--- config.mk ---
export PLATFORM = ihp-sg13g2
export DESIGN_NAME = uart_tx
export DESIGN_NICKNAME = d
export VERILOG_FILES = /design/src/rtl/uart_tx.sv
export SDC_FILE = /design/constraint.sdc
export NUM_CORES = 1
export LEC_CHECK = 0
export ABC_AREA = 1
export BUFFER_PORTS_ARGS = -buffer_cell sg13g2_buf_1
export CAP_MARGIN = 20
export CORE_ASPECT_RATIO = 1.2
export CORE_MARGIN = 18
export CORE_UTILIZATION = 45
export CTS_CLUSTER_SIZE = 4
export DETAILED_ROUTE_END_ITERATION = 12
export PLACE_DENSITY_LB_ADDON = 0.25
export SLEW_MARGIN = 20
export SYNTH_ARGS = -nofsm -noshare
export SYNTH_HDL_FRONTEND = slang
export SYNTH_SLANG_ARGS = --single-unit
--- constraint.sdc ---
create_clock -name i_clk -period 2.01 [get_ports i_clk]
set_input_delay 0.1005 -clock i_clk [delete_from_list [all_inputs] [get_ports i_clk]]
set_output_delay 0.1005 -clock i_clk [all_outputs]
set_load 0.01 [all_outputs]
--- src/rtl/uart_tx.sv ---
// uart_tx: serial transmitter fed from a show-ahead TX FIFO.
// Frame: start bit, DATA_WIDTH data bits LSB-first, optional parity, one or two stop bits.
// Divisor, parity and stop configuration are captured when the word is popped.
module uart_tx #(
  parameter int DATA_WIDTH = 8,
  parameter int DIV_WIDTH  = 16
) (
  input  logic                  i_clk,
  input  logic                  i_rst,
  input  logic                  i_en,
  input  logic [DIV_WIDTH-1:0]  i_baud_div,
  input  logic                  i_par_en,
  input  logic                  i_par_odd,
  input  logic                  i_stop2,
  input  logic [DATA_WIDTH-1:0] i_fifo_data,
  input  logic                  i_fifo_empty,
  output logic                  o_fifo_rd,
  output logic                  o_tx,
  output logic                  o_busy,
  output logic                  o_done
);

  typedef enum logic [2:0] {
    IDLE   = 3'd0,
    START  = 3'd1,
    DATA   = 3'd2,
    PARITY = 3'd3,
    STOP   = 3'd4
  } state_t;

  localparam logic [DATA_WIDTH-1:0] LAST_BIT = DATA_WIDTH'(DATA_WIDTH - 1);

  state_t                state_q,    state_d;
  logic [DATA_WIDTH-1:0] shift_q,    shift_d;
  logic [DATA_WIDTH-1:0] bit_idx_q,  bit_idx_d;
  logic [DIV_WIDTH-1:0]  cnt_q,      cnt_d;
  logic [DIV_WIDTH-1:0]  div_q,      div_d;
  logic                  par_en_q,   par_en_d;
  logic                  par_bit_q,  par_bit_d;
  logic                  stop2_q,    stop2_d;
  logic                  stop_idx_q, stop_idx_d;
  logic                  tx_q,       tx_d;
  logic                  busy_q,     busy_d;
  logic                  bit_end;

  // The current bit period finishes on the clock where the countdown reaches zero.
  assign bit_end = (cnt_q == '0);

  // A pop is only possible from IDLE, and is held off while reset is asserted.
  assign o_fifo_rd = (state_q == IDLE) && i_en && !i_fifo_empty && !i_rst;

  // Done marks the final clock of the final stop bit.
  assign o_done = (state_q == STOP) && bit_end && (stop_idx_q == stop2_q);

  assign o_tx   = tx_q;
  assign o_busy = busy_q;

  // Next-state logic: frame sequencing, bit timing, shifting, and registered line value.
  always_comb begin
    state_d    = state_q;
    shift_d    = shift_q;
    bit_idx_d  = bit_idx_q;
    cnt_d      = cnt_q;
    div_d      = div_q;
    par_en_d   = par_en_q;
    par_bit_d  = par_bit_q;
    stop2_d    = stop2_q;
    stop_idx_d = stop_idx_q;

    case (state_q)
      IDLE: begin
        if (o_fifo_rd) begin
          shift_d    = i_fifo_data;
          div_d      = i_baud_div;
          cnt_d      = i_baud_div;
          par_en_d   = i_par_en;
          par_bit_d  = (^i_fifo_data) ^ i_par_odd;
          stop2_d    = i_stop2;
          bit_idx_d  = '0;
          stop_idx_d = 1'b0;
          state_d    = START;
        end
      end

      START: begin
        if (bit_end) begin
          cnt_d   = div_q;
          state_d = DATA;
        end else begin
          cnt_d = cnt_q - DIV_WIDTH'(1);
        end
      end

      DATA: begin
        if (bit_end) begin
          cnt_d   = div_q;
          shift_d = shift_q >> 1;
          if (bit_idx_q == LAST_BIT) begin
            bit_idx_d  = '0;
            stop_idx_d = 1'b0;
            state_d    = par_en_q ? PARITY : STOP;
          end else begin
            bit_idx_d = bit_idx_q + DATA_WIDTH'(1);
          end
        end else begin
          cnt_d = cnt_q - DIV_WIDTH'(1);
        end
      end

      PARITY: begin
        if (bit_end) begin
          cnt_d      = div_q;
          stop_idx_d = 1'b0;
          state_d    = STOP;
        end else begin
          cnt_d = cnt_q - DIV_WIDTH'(1);
        end
      end

      STOP: begin
        if (bit_end) begin
          if (stop_idx_q == stop2_q) begin
            state_d = IDLE;
          end else begin
            stop_idx_d = 1'b1;
            cnt_d      = div_q;
          end
        end else begin
          cnt_d = cnt_q - DIV_WIDTH'(1);
        end
      end

      default: begin
        state_d = IDLE;
        cnt_d   = '0;
      end
    endcase

    // The line value is registered, so derive it from where the frame will be next clock.
    case (state_d)
      START:   tx_d = 1'b0;
      DATA:    tx_d = shift_d[0];
      PARITY:  tx_d = par_bit_d;
      default: tx_d = 1'b1;
    endcase

    busy_d = (state_d != IDLE);
  end

  // State and datapath registers; reset abandons any frame in flight.
  always_ff @(posedge i_clk or posedge i_rst) begin
    if (i_rst) begin
      state_q    <= IDLE;
      shift_q    <= '0;
      bit_idx_q  <= '0;
      cnt_q      <= '0;
      div_q      <= '0;
      par_en_q   <= 1'b0;
      par_bit_q  <= 1'b0;
      stop2_q    <= 1'b0;
      stop_idx_q <= 1'b0;
      tx_q       <= 1'b1;
      busy_q     <= 1'b0;
    end else begin
      state_q    <= state_d;
      shift_q    <= shift_d;
      bit_idx_q  <= bit_idx_d;
      cnt_q      <= cnt_d;
      div_q      <= div_d;
      par_en_q   <= par_en_d;
      par_bit_q  <= par_bit_d;
      stop2_q    <= stop2_d;
      stop_idx_q <= stop_idx_d;
      tx_q       <= tx_d;
      busy_q     <= busy_d;
    end
  end

endmodule

# --- Yosys cells after proc, flatten, opt, wreduce, memory -nomap -nowiden ---
# Cells that the tools add are included.
word_totals:
  latchBits: 0
  mem_bits_ro: 0
  mem_bits_rw: 0
  inputBits: 31
  mem_count: 0
  wordCells: 80
  reg_bits: 57
op_classes:
  order_cmp: 0
  addsub: 2
  n_eq_ne: 16
  n_shift: 0
  n_reduce_logical: 18
  multipliers: 0
  muxes: 31
  bitwise: 1
  div_mod_pow: 0
op_table:
  columns: ["op", "count"]
  rows:
  - ["16-bit two-way mux", 4]
  - ["16-bit one-hot mux with 3 select lines", 1]
  - ["8-bit two-way mux", 5]
  - ["8-bit one-hot mux with 2 select lines", 2]
  - ["3-bit two-way mux", 8]
  - ["16-bit logical NOT", 1]
  - ["16-bit by 1-bit subtractor with 16-bit output (second input constant)", 1]
  - ["3-bit one-hot mux with 5 select lines", 1]
  - ["3-bit by 2-bit equality test with 1-bit output (second input constant)", 4]
  - ["2-bit != test (second input constant)", 6]
  - ["8-bit by 1-bit adder with 8-bit output (second input constant)", 1]
  - ["8-bit by 3-bit equality test with 1-bit output (second input constant)", 1]
  - ["1-bit two-way mux", 8]
  - ["8-bit parity", 1]
  - ["7-bit AND reduction", 1]
  - ["3-bit by 1-bit equality test with 1-bit output (second input constant)", 2]
  - ["1-bit logical AND", 5]
  - ["1-bit one-hot mux with 4 select lines", 1]
  - ["2-bit AND reduction", 2]
  - ["4-bit nonzero test", 1]
  - ["3-bit equality test (second input constant)", 1]
  - ["3-bit logical NOT", 1]
  - ["3-bit != test (second input constant)", 1]
  - ["1-bit one-hot mux with 3 select lines", 1]
  - ["other kinds (7)", 8]

# --- Longest topological paths before layout ---
# Gate-level depths: netlist of run 1.
logic_depth:
  word_depth: 8
  depth_mapped: 14
  depth_no_buf: 14

# --- Least setup slack after synthesis of run 1 ---
# No wires, ideal clock.
synth_timing:
  kind: "input port to flip-flop"
  from: "input i_rst"
  to: "register stop2_q"
  stages: 6
  setup_slack_ps: -113
  required_time_ps: 1888
  setup_ps: 122
  path_buffers: 2
  t_arrival_ps: 2002
  path_cell_list: "inv_1 -> nand3b_1 -> nor2_2 -> buf_1 -> buf_1 -> mux2_1"
synth_between:
  elab_chain_cells: 3
synth_lines:
  columns: ["element", "line_no", "text"]
  rows:
  - ["start, declared", "9", "input logic i_rst,"]
  - ["1-bit logical NOT (no line)", null, null]
  - ["1-bit logical AND", "50", "assign o_fifo_rd = (state_q == IDLE) && i_en && !i_fifo_empty && !i_rst;"]
  - ["2-bit AND reduction (no line)", null, null]
  - ["end signal, assigned", "172", "stop2_q <= stop2_d;"]
  - ["end, declared", "40", "logic stop2_q, stop2_d;"]
# Every way passes these cells.
# A chain may end at the register's enable or synchronous reset.

# --- Worst setup path after layout of run 1 ---
layout_timing:
  from: "register cnt_q[1]"
  to: "output o_done"
layout_between:
  elab_chain_cells: 3
layout_lines:
  columns: ["element", "line_no", "text"]
  rows:
  - ["start, declared", "36", "logic [DIV_WIDTH-1:0] cnt_q, cnt_d;"]
  - ["start signal, assigned", "168", "cnt_q <= cnt_d;"]
  - ["16-bit logical NOT", "47", "assign bit_end = (cnt_q == '0);"]
  - ["1-bit logical AND (2 in series)", "53", "assign o_done = (state_q == STOP) && bit_end && (stop_idx_q == stop2_q);"]
  - ["end, declared", "20", "output logic o_done"]
# Every way passes these cells.

==> results.md, run 1 <==
Timing:
- The number of max-slew violations in the final report came to 0.
- The post-route clock skew is about 0.0053 ns.
- The fmax is 521 MHz.
- Summed over all failing endpoints, the final setup total negative slack is 0 ns.
- The max-fanout violation count is 1.
- The share of the clock period used by the worst path is between 90% and 100%.
- Setup repair after global routing could not meet its margin everywhere.
- The total count of hold-check failures in the final report is 0.
- The worst pin sits at a relative slew slack of a little over 80%.
- The post-layout minimum cycle time is between 1.5 and 2 ns.
- Setup violations remaining at the end of the flow were counted as 0.
- The measured slew at the worst slew-check pin is approximately 0.46 ns.

Outcome:
- The flow ran to the end, but the final reports show violations.
- The final reports fail on fanout limit.

Drt:
- The detailed-route wire length is between 10000 and 15000 um.
- In the routed layout, each cell is associated on average with a via count of between 5 and 6.
- The wire length on Metal4 is between 200 and 250 um.
- The routed design uses roughly 4200 um of Metal3 wire.
- The routed layout has ~2900 vias.
- For this run, the detailed router's first-pass iteration total came to 4.
- The antenna violation net count after detailed routing is 0.
- In this run, the number of DRC markers left after iteration 0 of detailed routing was 231.
- Dividing the detail-routed wire length by the instance count gives a little over 20 um.
- In the routed design, unresolved DRC markers number 0.
- The sum of routed wire segments on Metal2 is between 5000 and 6000 um.

Finish:
- In the layout the commonest cells are buf_1 (73), inv_1 (62), nand2_1 (61).
- The area growth from synthesis to layout is 23.3%.
- At the end of the flow the core is filled with cells to between 50 and 60%.
- In the final layout, flip-flops and latches occupy between 2000 and 3000 um^2.
- The count of filler cells inserted in the layout is a little under 700.
- Leaving out fill and tap cells, the most frequent cell in the layout is buf_1.
- Of the cells placed in the final design, the portion with a size suffix greater than 1 is 9.56%.
- The multi-input combinational cells in the finished layout cover a total of ~2400 um^2.
- The net count of the finished layout is 528.
- The repair_antennas step left the layout with diodes totalling 0.

Floorplan:
- The floorplan has 32 rows.
- The floorplan step defined a core boundary enclosing ~12000 um^2.
- The number of tap cells inserted is 0.
- The die covers around 22000 um^2.
- For this design the top-level I/O count stands at 35.
- The overall die width is between 100 and 150 um.
- The floorplan step set the die height to 159 um.
- The initial utilization of the core area, before any placement, comes to about 46%.

Synth:
- The cell area after technology mapping is between 5000 and 6000 um^2.
- The average cell area after synthesis is around 15 um^2.
- The sequential element share of the synthesized area is between 40 and 50%.
- The synthesized design contains 57 register bits.
- The count of distinct cell types in the synthesized netlist is 25.
- The cell count after synthesis came out at approximately 390.
- The flip-flop cell with the highest count after synthesis is dfrbpq_1.
- The post-synth net total is about 420.
- For this run, the number of Yosys warnings is 1.

Clock network:
- TritonCTS built the clock tree.
- The later pin in the worst-skew pair is clocked with a latency of between 0.3 and 0.4 ns.
- The cell sitting at the root of the clock tree is a buf_4.
- The clock tree synthesis step divided the H-tree into 4 levels.
- TritonCTS created 17 clock buffers.
- The maximum root-to-sink buffer count is 2.
- After clock tree synthesis, the clock-pin slew on the worst setup and hold paths is 0.03 ns.
- The clock net in this run drives a total of 57 sinks.

Critical path:
- Traced cell by cell, the critical path runs through nor2_2 -> nand3_1 -> nor3_2 -> nand3_1 -> nor3_2 -> nand3_1 -> nor3_2 -> nand3_1 -> buf_2 -> nor3_2 -> buf_2.
- The worst setup path is captured at an output port.
- STA classifies the critical path startpoint as a flop.
- The endpoint required time on the critical path is about 1.9 ns.
- In this run the critical register-to-register path is captured at shift_q[4]$_DFFE_PP0P_.
- The delay contributed by the slowest stage of the critical path is between 0.15 and 0.2 ns.
- Of all nets on the critical path, the largest fanout is 3.
- The startpoint of the worst setup timing path is cnt_q[1]$_DFFE_PP0P_.
- The length in cells of the worst reg-to-reg path is 13.
- At the worst endpoint, the arrival time is 1.82 ns.
- The critical path is of the reg -> out type.
- The end point of the critical path is o_done.
- The internal reg-to-reg setup slack is 0.16 ns.
- The startpoint identified for the worst register-to-register timing path is cnt_q[1]$_DFFE_PP0P_.
- On the critical path, the stage with the largest delay is an instance of dfrbpq_2.

Place:
- Buffers placed on the I/O ports in this run total 34.
- At the end of routability-driven placement, the weighted congestion stood at around 0.5.
- The sum of net half-perimeters after detailed placement is about 7500 um.

Global routing:
- The overall global routing resource usage is 6.88%.
- The number of antenna violations at the first check in global routing came to 0.
- The first global-routing pass estimated 17300 um of wire.
- Entering global routing, the biggest net connects 17 pins.
- The via count of the first global-routing pass is about 2900.
- For this run the aggregate overflow at the end of global routing stands at 0.

Flow run:
- Max-cap violations in this run came to 0.

Power and ir drop:
- Across the VDD grid, the largest voltage drop is 5.26 mV.
- Summed over all cells, the static leakage comes to 371 nW.
- The power per cell area is between 500 and 600 nW/um^2.

Worst hold path:
- The worst hold path belongs to the class in -> reg.
[cells in the mapped netlist, types with 7 or more instances]
master | count | area (um^2)
nor3_1 | 7 | 63.5
nand2b_1 | 7 | 63.5
nand3_1 | 13 | 118
dfrbpq_1 | 57 | 2790
mux2_1 | 7 | 127
xnor2_1 | 9 | 131
nor2_2 | 7 | 76.2
inv_1 | 56 | 305
nor2_1 | 42 | 305
a21oi_1 | 33 | 299
a22oi_1 | 22 | 239
buf_1 | 9 | 65.3
nand2_1 | 61 | 443
o21ai_1 | 29 | 263
[cell type report]
class / instances / area share, %
Clock buffer: 17 / 5.64
Multi-Input combinational cell: 260 / 35.0
Inverter: 57 / 4.52
Timing Repair Buffer: 104 / 14.1
Clock inverter: 7 / 0.548
Sequential cell: 57 / 40.2
[metal layers]
metal,track usage (%),share of wire (%)
Metal5,0,0
Metal4,0,2.3
Metal3,9.98,41
Metal2,18.6,57
[registers in the layout (all words and copies together) (netlist names)]
name / cells
o_tx: 1
stop2_q: 1
shift_q: 8
par_bit_q: 1
bit_idx_q: 8
par_en_q: 1
cnt_q: 16
state_q: 3
stop_idx_q: 1
o_busy: 1
div_q: 16
[power breakdown]
group / total, mW / switching, mW / internal [mW]
Sequential: 2.34 / 0.185 / 2.15
Clock: 0.949 / 0.339 / 0.609
Combinational: 0.799 / 0.419 / 0.380
[critical path: cells and delay by family, from the launching register on]
kind                   cells  cell delay, ns
and+or+nand+nor            9            1.10
buffers and inverters      2            0.21
DFF                        1            0.19
[per-stage QoR]
stage	area, um^2	instances	power, mW	hold WS, ns	setup WS [ns]
after detailed placement	6040	443	3.09	0.282	0.0570
after floorplan	5640	386	2.87	0.200	0.250
after global placement	6040	443	3.06	0.281	0.149
after CTS	6870	493	4.08	0.00421	0.0243
final	6950	502	4.09	0.0184	0.0922
after global routing	6950	502	4.33	0.000378	-0.0467
[worst min-delay path by stage]
stage	start	slack, ns	end	cells past startpoint
after floorplan	i_baud_div[0]	0.20	div_q[0]$_DFFE_PP0P_	2
after global placement	cnt_q[14]$_DFFE_PP0P_	0.28	cnt_q[14]$_DFFE_PP0P_	2
after global routing	i_fifo_data[4]	0.0004	shift_q[4]$_DFFE_PP0P_	3
after CTS	i_fifo_data[4]	0.004	shift_q[4]$_DFFE_PP0P_	3
after detailed placement	cnt_q[14]$_DFFE_PP0P_	0.28	cnt_q[14]$_DFFE_PP0P_	2
final	i_fifo_data[4]	0.02	shift_q[4]$_DFFE_PP0P_	3
[logic make-up after synthesis]
kind of cell           share of synthesized area (%)
AO/OA/AOI/OAI                                   14.5
XOR/XNOR                                        2.83
buffers and inverters                           7.44
flip-flops                                      49.5
multiplexers                                    2.25
AND/OR/NAND/NOR                                 23.5
[timing repair]
item / 4_1_cts / 5_1_grt
endpoints found under the setup margin: 1 / 16
hold buffers: 23 / 0
hold endpoints to repair: 34 / 0
pin swaps: 2 / 8
setup buffers: 3 / 9
resized for setup: 0 / 8
gates cloned: 0 / 0
Note: power is estimated with default switching activity, not from simulation.
==> run 2, diff against run 1 <==
REMOVE_ABC_BUFFERS = 1   (was default)
==> run 2 against run 1 <==
  * First-iteration DRC count increased by 13%
  * Sequential share of layout area decreased by 2.6 points
  * Via count increased by 7.5%
  * Power increased by 1.7%
  * Non-clock buffer count increased by 42
  * Critical path depth increased by 4
  * Core utilization increased by 3.9 points
  * Routed wire length increased by 9.2%
  * Clock skew decreased by 0.0013 ns
  * The flow finishes with violations (fanout limit, setup timing)
  * Die area unchanged
==> results.md, run 2 (same netlist as run 1, synthesis figures left out) <==
Drt:
- In the routed design, unresolved DRC markers number 0.
- The detail route stage leaves a number of antenna-violating nets equal to 0.
- The number of search-and-repair iterations in the first detailed-routing pass is 4.
- For this block, the via count after detailed routing is between 3000 and 4000.
- After detailed routing, the total wire length is between 10000 and 15000 um.
- Dividing the detail-routed via count by the number of cells gives about 5.7.
- The routed length per instance is about 21 um.
- The first-iteration detailed-routing DRC count is 261.

Floorplan:
- The area enclosed by the die boundary is 21900 um^2.
- The number of rows created at floorplan is 32.
- The initial core utilization is a little under half.
- The die is 138 um wide.
- The placeable core region is roughly 12000 um^2.
- The number of tap cells inserted is 0.
- The die is approximately 160 um tall.
- 35 I/O pins were placed.

Place:
- The cell area after placement is just over 6000 um^2.
- During placement, the flow inserted port buffers numbering 34.
- The sum of net half-perimeters after detailed placement is roughly 7500 um.
- The weighted congestion reported at the end of routability-driven placement is roughly 0.48.
- The count of placed standard cells including taps is ~440.
- At the placement stage, the worst setup path has a slack of ~0.0046 ns.

Clock network:
- The worst-skew pair later-pin latency is ~0.34 ns.
- The tree is rooted in a buf_4.
- Counting the buffers created by CTS gives 17.
- The H-tree depth is 4.
- The maximum root-to-sink buffer count is 2.
- Counting every sink on the clock net gives 57.
- TritonCTS built the clock tree.
- Clock-pin slew was measured on the worst setup and hold paths at 0.03 ns.

Timing:
- The minimum hold slack is about 0.012 ns.
- Setup repair after global routing could not meet its margin everywhere.
- The measured slew at the worst slew-check pin is 0.462 ns.
- The final setup violation count is 8.
- The total count of hold-check failures in the final report is 0.
- The number of max-slew violations in the final report is 0.
- The final worst-path setup slack is -0.0342 ns.
- The post-layout minimum cycle time is between 2 and 2.5 ns.
- The share of the clock period used by the worst path is 102%.
- Derived from the worst setup path, the maximum achievable clock frequency is 489 MHz.
- Measured against its own limit, the worst slew margin works out to about four fifths.
- The max-fanout violation count came to 1.
- Summed over all failing endpoints, the final setup total negative slack is -0.174 ns.
- Between clock sinks in the finished design, the worst skew comes to 0.00395 ns.

Worst hold path:
- In this run the worst hold path is classified as in -> reg.

Power and ir drop:
- In this run the static leakage power is approximately 350 nW.
- The peak ir drop on the vdd network is approximately 7.7 mV.
- The power per cell area is approximately 560 nW/um^2.
- The post-route total power is roughly 4.2 mW.

Critical path:
- At the worst endpoint, the required time is 2.22 ns.
- In this design, the largest share of critical-path delay is due to simple AND/OR/NAND/NOR gates.
- STA classifies the critical path endpoint as a flop.
- STA classifies the critical path startpoint as a flop.
- The critical path goes through nor2_2 -> buf_1 -> nand4_1 -> nor3_2 -> nand4_1 -> buf_2 -> nor3_2 -> nand4_1 -> nor2_2 -> buf_1 -> a21oi_2 -> buf_2 -> o21ai_1 -> nand2_1 -> o21ai_1.
- The arrival time at the worst endpoint is ~2.3 ns.
- The delay contributed by the slowest stage of the critical path is ~0.2 ns.
- The slowest stage of the critical path belongs to the cell nand4_1.
- The most numerous cell type found on the critical path is nand4_1.
- Along the worst path, the maximum fanout reaches 7.
- Together, buffers and inverters on the worst path number 4.
- The kind of critical path is reg -> reg.

Finish:
- The number of antenna diodes is 0.
- Leaving out fill and tap cells, the most frequent cell in the layout is buf_1.
- The count of filler cells inserted in the layout is ~650.
- The growth of design area from synthesis to finish is 31.8%.
- In the final layout, the share of cells above drive strength 1 is around 14%.
- The post-route non-filler standard cell count is approximately 540.
- Leaving out fill and tap cells, the most frequent cells in the layout are buf_1 (101), inv_1 (62), dfrbpq_1 (54).
- The final-stage net count is between 500 and 600.
- The largest registers in the layout are cnt_q: 16 flops, div_q: 16 flops.
- The finished cells cover ~7400 um^2.
- The final core utilization is 60.4%.

Global routing:
- The number of antenna violations at the first check in global routing came to 0.
- The first global-routing pass estimated 18600 um of wire.
- The largest net degree at the start of global routing is 17.
- The via count of the first global-routing pass came to between 3000 and 4000.
- The overall overflow remaining after global route is 0.
- Global routing consumed, over all layers together, around 7.5% of the routing resources.

Outcome:
- The run finished, with violations left.
- The final reports fail on fanout limit, setup timing.

Flow run:
- Across the run, the number of max-cap violations was 0.
[run 2: timing repair]
action	4_1_cts	5_1_grt
resized for setup	8	39
endpoints found under the hold margin	35	0
pin swaps	5	31
endpoints found under the setup margin	4	38
cloned	0	0
hold buffers	23	0
setup buffers	48	27
[run 2: power breakdown]
part	total [mW]	internal, mW	switching [mW]
sequential	2.34	2.15	0.187
combinational	0.855	0.407	0.448
clock	0.959	0.610	0.349
[run 2: worst register-to-register path, delay by kind of cell (launching register included)]
| family | cells | stage delay, ns |
|---|---|---|
| simple gates | 8 | 1.09 |
| buf+inv | 4 | 0.42 |
| compound gates | 3 | 0.22 |
| flops | 1 | 0.19 |
[run 2: final timing paths]
path	from	end	slack (ns)	cells after the start
min in group asynchronous	i_rst	div_q[3]$_DFFE_PP0P_	0.20	3
hold reg to reg	cnt_q[14]$_DFFE_PP0P_	cnt_q[14]$_DFFE_PP0P_	0.29	2
max in group asynchronous	i_rst	o_busy$_DFF_PP0_	0.97	6
setup reg to reg	cnt_q[1]$_DFFE_PP0P_	cnt_q[14]$_DFFE_PP0P_	-0.03	15
setup / recovery	cnt_q[1]$_DFFE_PP0P_	cnt_q[14]$_DFFE_PP0P_	-0.03	15
hold / removal	i_fifo_data[2]	shift_q[2]$_DFFE_PP0P_	0.01	3
[run 2: per-layer routing]
layer   track usage, %  wire length, um  up-vias
Metal2            20.4             6020     1367
Metal1               -                -     1628
Metal4           0.105              637        2
Metal3            10.6             4610      104
Metal5               0                6        -
[run 2: cell type report]
cell class,instances,area [um^2],share of cell area [%]
Multi-Input combinational cell,260,2490,33.6
Sequential cell,57,2800,37.7
Clock inverter,7,38.1,0.513
Inverter,57,314,4.22
Timing Repair Buffer,146,1390,18.8
Clock buffer,17,392,5.27
==> run 3, diff against run 2 <==
CTS_BUF_LIST = sg13g2_buf_8   (was default)
==> run 3 against run 2 <==
  * The run ends with fanout limit unresolved
  * Final area fell by 9.9%
  * Combinational power fell by 8.5%
  * Global-route usage fell by 0.69 points
  * Cell count fell by 9.9%
  * Sequential power barely moved
  * Critical path depth fell by 4
  * Non-clock buffer count fell by 54
  * Routed wire length fell by 7.6%
  * Clock power rose by 1%
  * Power fell by 1.5%
  * Largest cell class unchanged
==> results.md, run 3 (same netlist as run 1, synthesis figures left out) <==
Power and ir drop:
- Summing internal, switching and leakage power gives a little over 4 mW.
- The power per cell area is a little over 600 nW/um^2.
- The peak ir drop on the vdd network is between 4 and 5 mV.
- The static leakage is 385 nW.

Worst hold path:
- The depth of the worst hold-timing path is 3.
- The worst hold path terminates at div_q[14]$_DFFE_PP0P_.
- The startpoint of the lowest-slack hold path is i_baud_div[14].
- In this run the worst hold path is classified as in -> reg.

Finish:
- The number of antenna diodes is 0.
- In the final layout, the registers with the most flip-flops are cnt_q: 16 flops, div_q: 16 flops.
- The post-route netlist has a little over a tenth of its cells at a drive strength greater than 1.
- From synthesis to final layout, the design area changed by 18.7%.
- The final-stage net count is ~520.
- The top cell types in the final layout, fill and taps aside, are buf_1 (81), inv_1 (63), nand2_1 (60).
- Leaving out fill and tap cells, the most frequent cell in the layout is buf_1.

Floorplan:
- For this design the top-level I/O count stands at 35.
- The number of tap cells inserted is 0.
- The placeable core region is between 10000 and 15000 um^2.
- Row generation in the floorplan step produced 32 rows.
- The initial utilization of the core area, before any placement, comes to ~46%.
- The area enclosed by the die boundary is 21900 um^2.
- Measured along the x axis, the die boundary spans 138 um.
- From bottom edge to top edge, the die measures approximately 160 um.

Clock network:
- Clock tree synthesis found a total of 57 sinks.
- After clock tree synthesis, the clock-pin slew on the worst setup and hold paths is roughly 0.030 ns.
- The clock root buffer is buf_8.
- The H-tree was split into 4 levels.
- TritonCTS built the clock tree.
- No sink is reached through more buffers than the 2 on the longest clock path.
- The later pin in the worst-skew pair is clocked with a latency of ~0.23 ns.
- The number of buffers created by CTS is 17.
- The total of hold buffers inserted after clock tree synthesis is 0.

Drt:
- The average via count per standard cell is ~5.8.
- The first detailed-routing pass ran for 4 iterations.
- Once detail routing completed, the nets flagged for antenna violations numbered 0.
- The detailed-route wire length is 10400 um.
- After detailed routing, the wire length on Metal2 is around 5700 um.
- The wire length on Metal4 is approximately 270 um.
- After detailed routing, the average wire length per cell comes to approximately 21 um.
- The vias after detailed routing is between 2000 and 3000.
- The residual DRC count is 0.
- In the detailed route, the total length drawn on Metal3 is between 4000 and 5000 um.
- After the first detailed-routing iteration, the DRC count stood at 185.

Critical path:
- The worst setup path is launched from a flop.
- The worst setup path is captured at an output port.
- The logic depth of the worst path, buffers included is 11.
- For flop-to-flop paths, the worst setup slack is roughly 0.09 ns.
- The startpoint of the worst-slack reg-to-reg timing path is cnt_q[1]$_DFFE_PP0P_.
- Traced cell by cell, the critical path runs through nor2_2 -> nand3_1 -> nor3_2 -> nand3_1 -> nor3_2 -> nand3_1 -> nor3_2 -> nand3_1 -> buf_2 -> nor3_2 -> buf_2.
- The largest single stage delay on the critical path is around 0.19 ns.
- The arrival time at the worst endpoint is approximately 1.8 ns.
- The kind of critical path is reg -> out.
- The endpoint required time on the critical path is roughly 1.9 ns.
- Of all nets on the critical path, the largest fanout is 3.
- The critical path's top delay family is simple AND/OR/NAND/NOR gates.
- For the worst flop-to-flop path, the logic depth is 16.
- The slowest library cell on the worst path is dfrbpq_2.
- The number of buffers and inverters on the critical path is 2.
- The reg-to-reg critical path endpoint is o_tx$_DFF_PP1_.

Timing:
- The fmax is just over 500 MHz.
- Across the routed clock network, the largest skew measured is between 0.005 and 0.006 ns.
- The final setup violation count is 0.
- After layout, the worst path uses between 90% and 100% of the clock period.
- Setup repair after global routing could not meet its margin everywhere.
- The final worst-path setup slack is 0.0721 ns.
- The worst max-slew margin expressed relative to the limit is between 80% and 90%.
- The total count of hold-check failures in the final report came to 0.
- The post-layout minimum cycle time is 1.94 ns.
- The measured slew at the worst slew-check pin is 0.439 ns.
- The number of max-slew violations in the final report is 0.
- Across all hold checks on the routed design, the worst slack comes to about 0.053 ns.
- The max-fanout violation count came to 1.

Global routing:
- The via count of the first global-routing pass was approximately 2800.
- The overall global routing resource usage is under 10%.
- The number of antenna violations at the first check in global routing is 0.
- The total overflow left after global routing is 0.
- The largest net degree at the start of global routing is 17.
- The first global-routing pass estimated about 17000 um of wire.

Outcome:
- The run finished, with violations left.
- The final reports fail on fanout limit.

Place:
- Routability-driven placement finished with a final weighted congestion of approximately 0.48.
- Before CTS, the worst setup slack after placement is approximately 0.0046 ns.
- The port buffer count is 34.
- After legalization and detailed placement, the total HPWL measured around 7500 um.

Flow run:
- The max capacitance violation total is 0.
-- run 3: cell count changes in the layout (fill, tap and decap cells not counted), sizes merged --
cell,previous run,this run
buf,140,109
dlygate4sd3,23,0
-- run 3: worst max path at each step --
stage | start | to | slack [ns]
3_3_place_gp | cnt_q[0]$_DFFE_PP0P_ | o_tx$_DFF_PP1_ | 0.07
3_5_place_dp | cnt_q[0]$_DFFE_PP0P_ | cnt_q[0]$_DFFE_PP0P_ | 0.005
4_1_cts | cnt_q[0]$_DFFE_PP0P_ | cnt_q[0]$_DFFE_PP0P_ | 0.02
2_1_floorplan | i_rst | o_tx$_DFF_PP1_ | -0.48
6_report | cnt_q[1]$_DFFE_PP0P_ | o_done | 0.07
5_1_grt | cnt_q[4]$_DFFE_PP0P_ | cnt_q[0]$_DFFE_PP0P_ | -0.07
-- run 3: what timing repair did --
action                     CTS  global route
setup endpoints to repair    3            33
gates resized for setup      1            14
setup buffers                6            20
pin swaps                    4            15
-- run 3: report_power, final --
group | switching, mW | total [mW] | internal, mW
Combinational | 0.415 | 0.782 | 0.367
Clock | 0.348 | 0.972 | 0.624
Sequential | 0.184 | 2.34 | 2.15
-- run 3: routing by layer --
metal / GRT usage (%) / share of wire, % / vias up
Metal4: 0 / 2.6 / 7
Metal2: 17.8 / 55 / 1260
Metal5: 0 / 0.25 / -
Metal1: - / - / 1521
Metal3: 10.2 / 42 / 55
-- run 3: final cells by class --
cell class	instances	area, um^2
Sequential cell	57	2800
Fill cell	701	5620
Clock inverter	7	38.1
Inverter	57	312
Clock buffer	17	401
Timing Repair Buffer	92	704
Multi-Input combinational cell	260	2440
-- run 3: worst register-to-register path, stage by stage, from the launching register on --
cell      delay, ns
dfrbpq_2       0.19
nor2_2         0.07
nand3_1        0.14
nor3_2         0.16
nand3_1        0.15
nor3_2         0.16
nand3_1        0.15
nor3_2         0.13
nand3_1        0.12
buf_2          0.12
buf_1          0.09
nand2_1        0.04
nand2_1        0.05
nand2_1        0.07
nand2_1        0.06
nand2_1        0.04
nand2_1        0.06
-- run 3: per-stage QoR --
stage | std cells | setup TNS, ns | utilization (%) | instance area (um^2)
2_1_floorplan | 374 | -10.60 | - | 5530
3_3_place_gp | 442 | 0 | 49.0 | 6030
3_5_place_dp | 442 | 0 | 49.0 | 6030
4_1_cts | 472 | 0 | 53.0 | 6520
5_1_grt | 490 | -1.07 | 54.4 | 6690
6_report | 490 | 0 | 54.4 | 6690
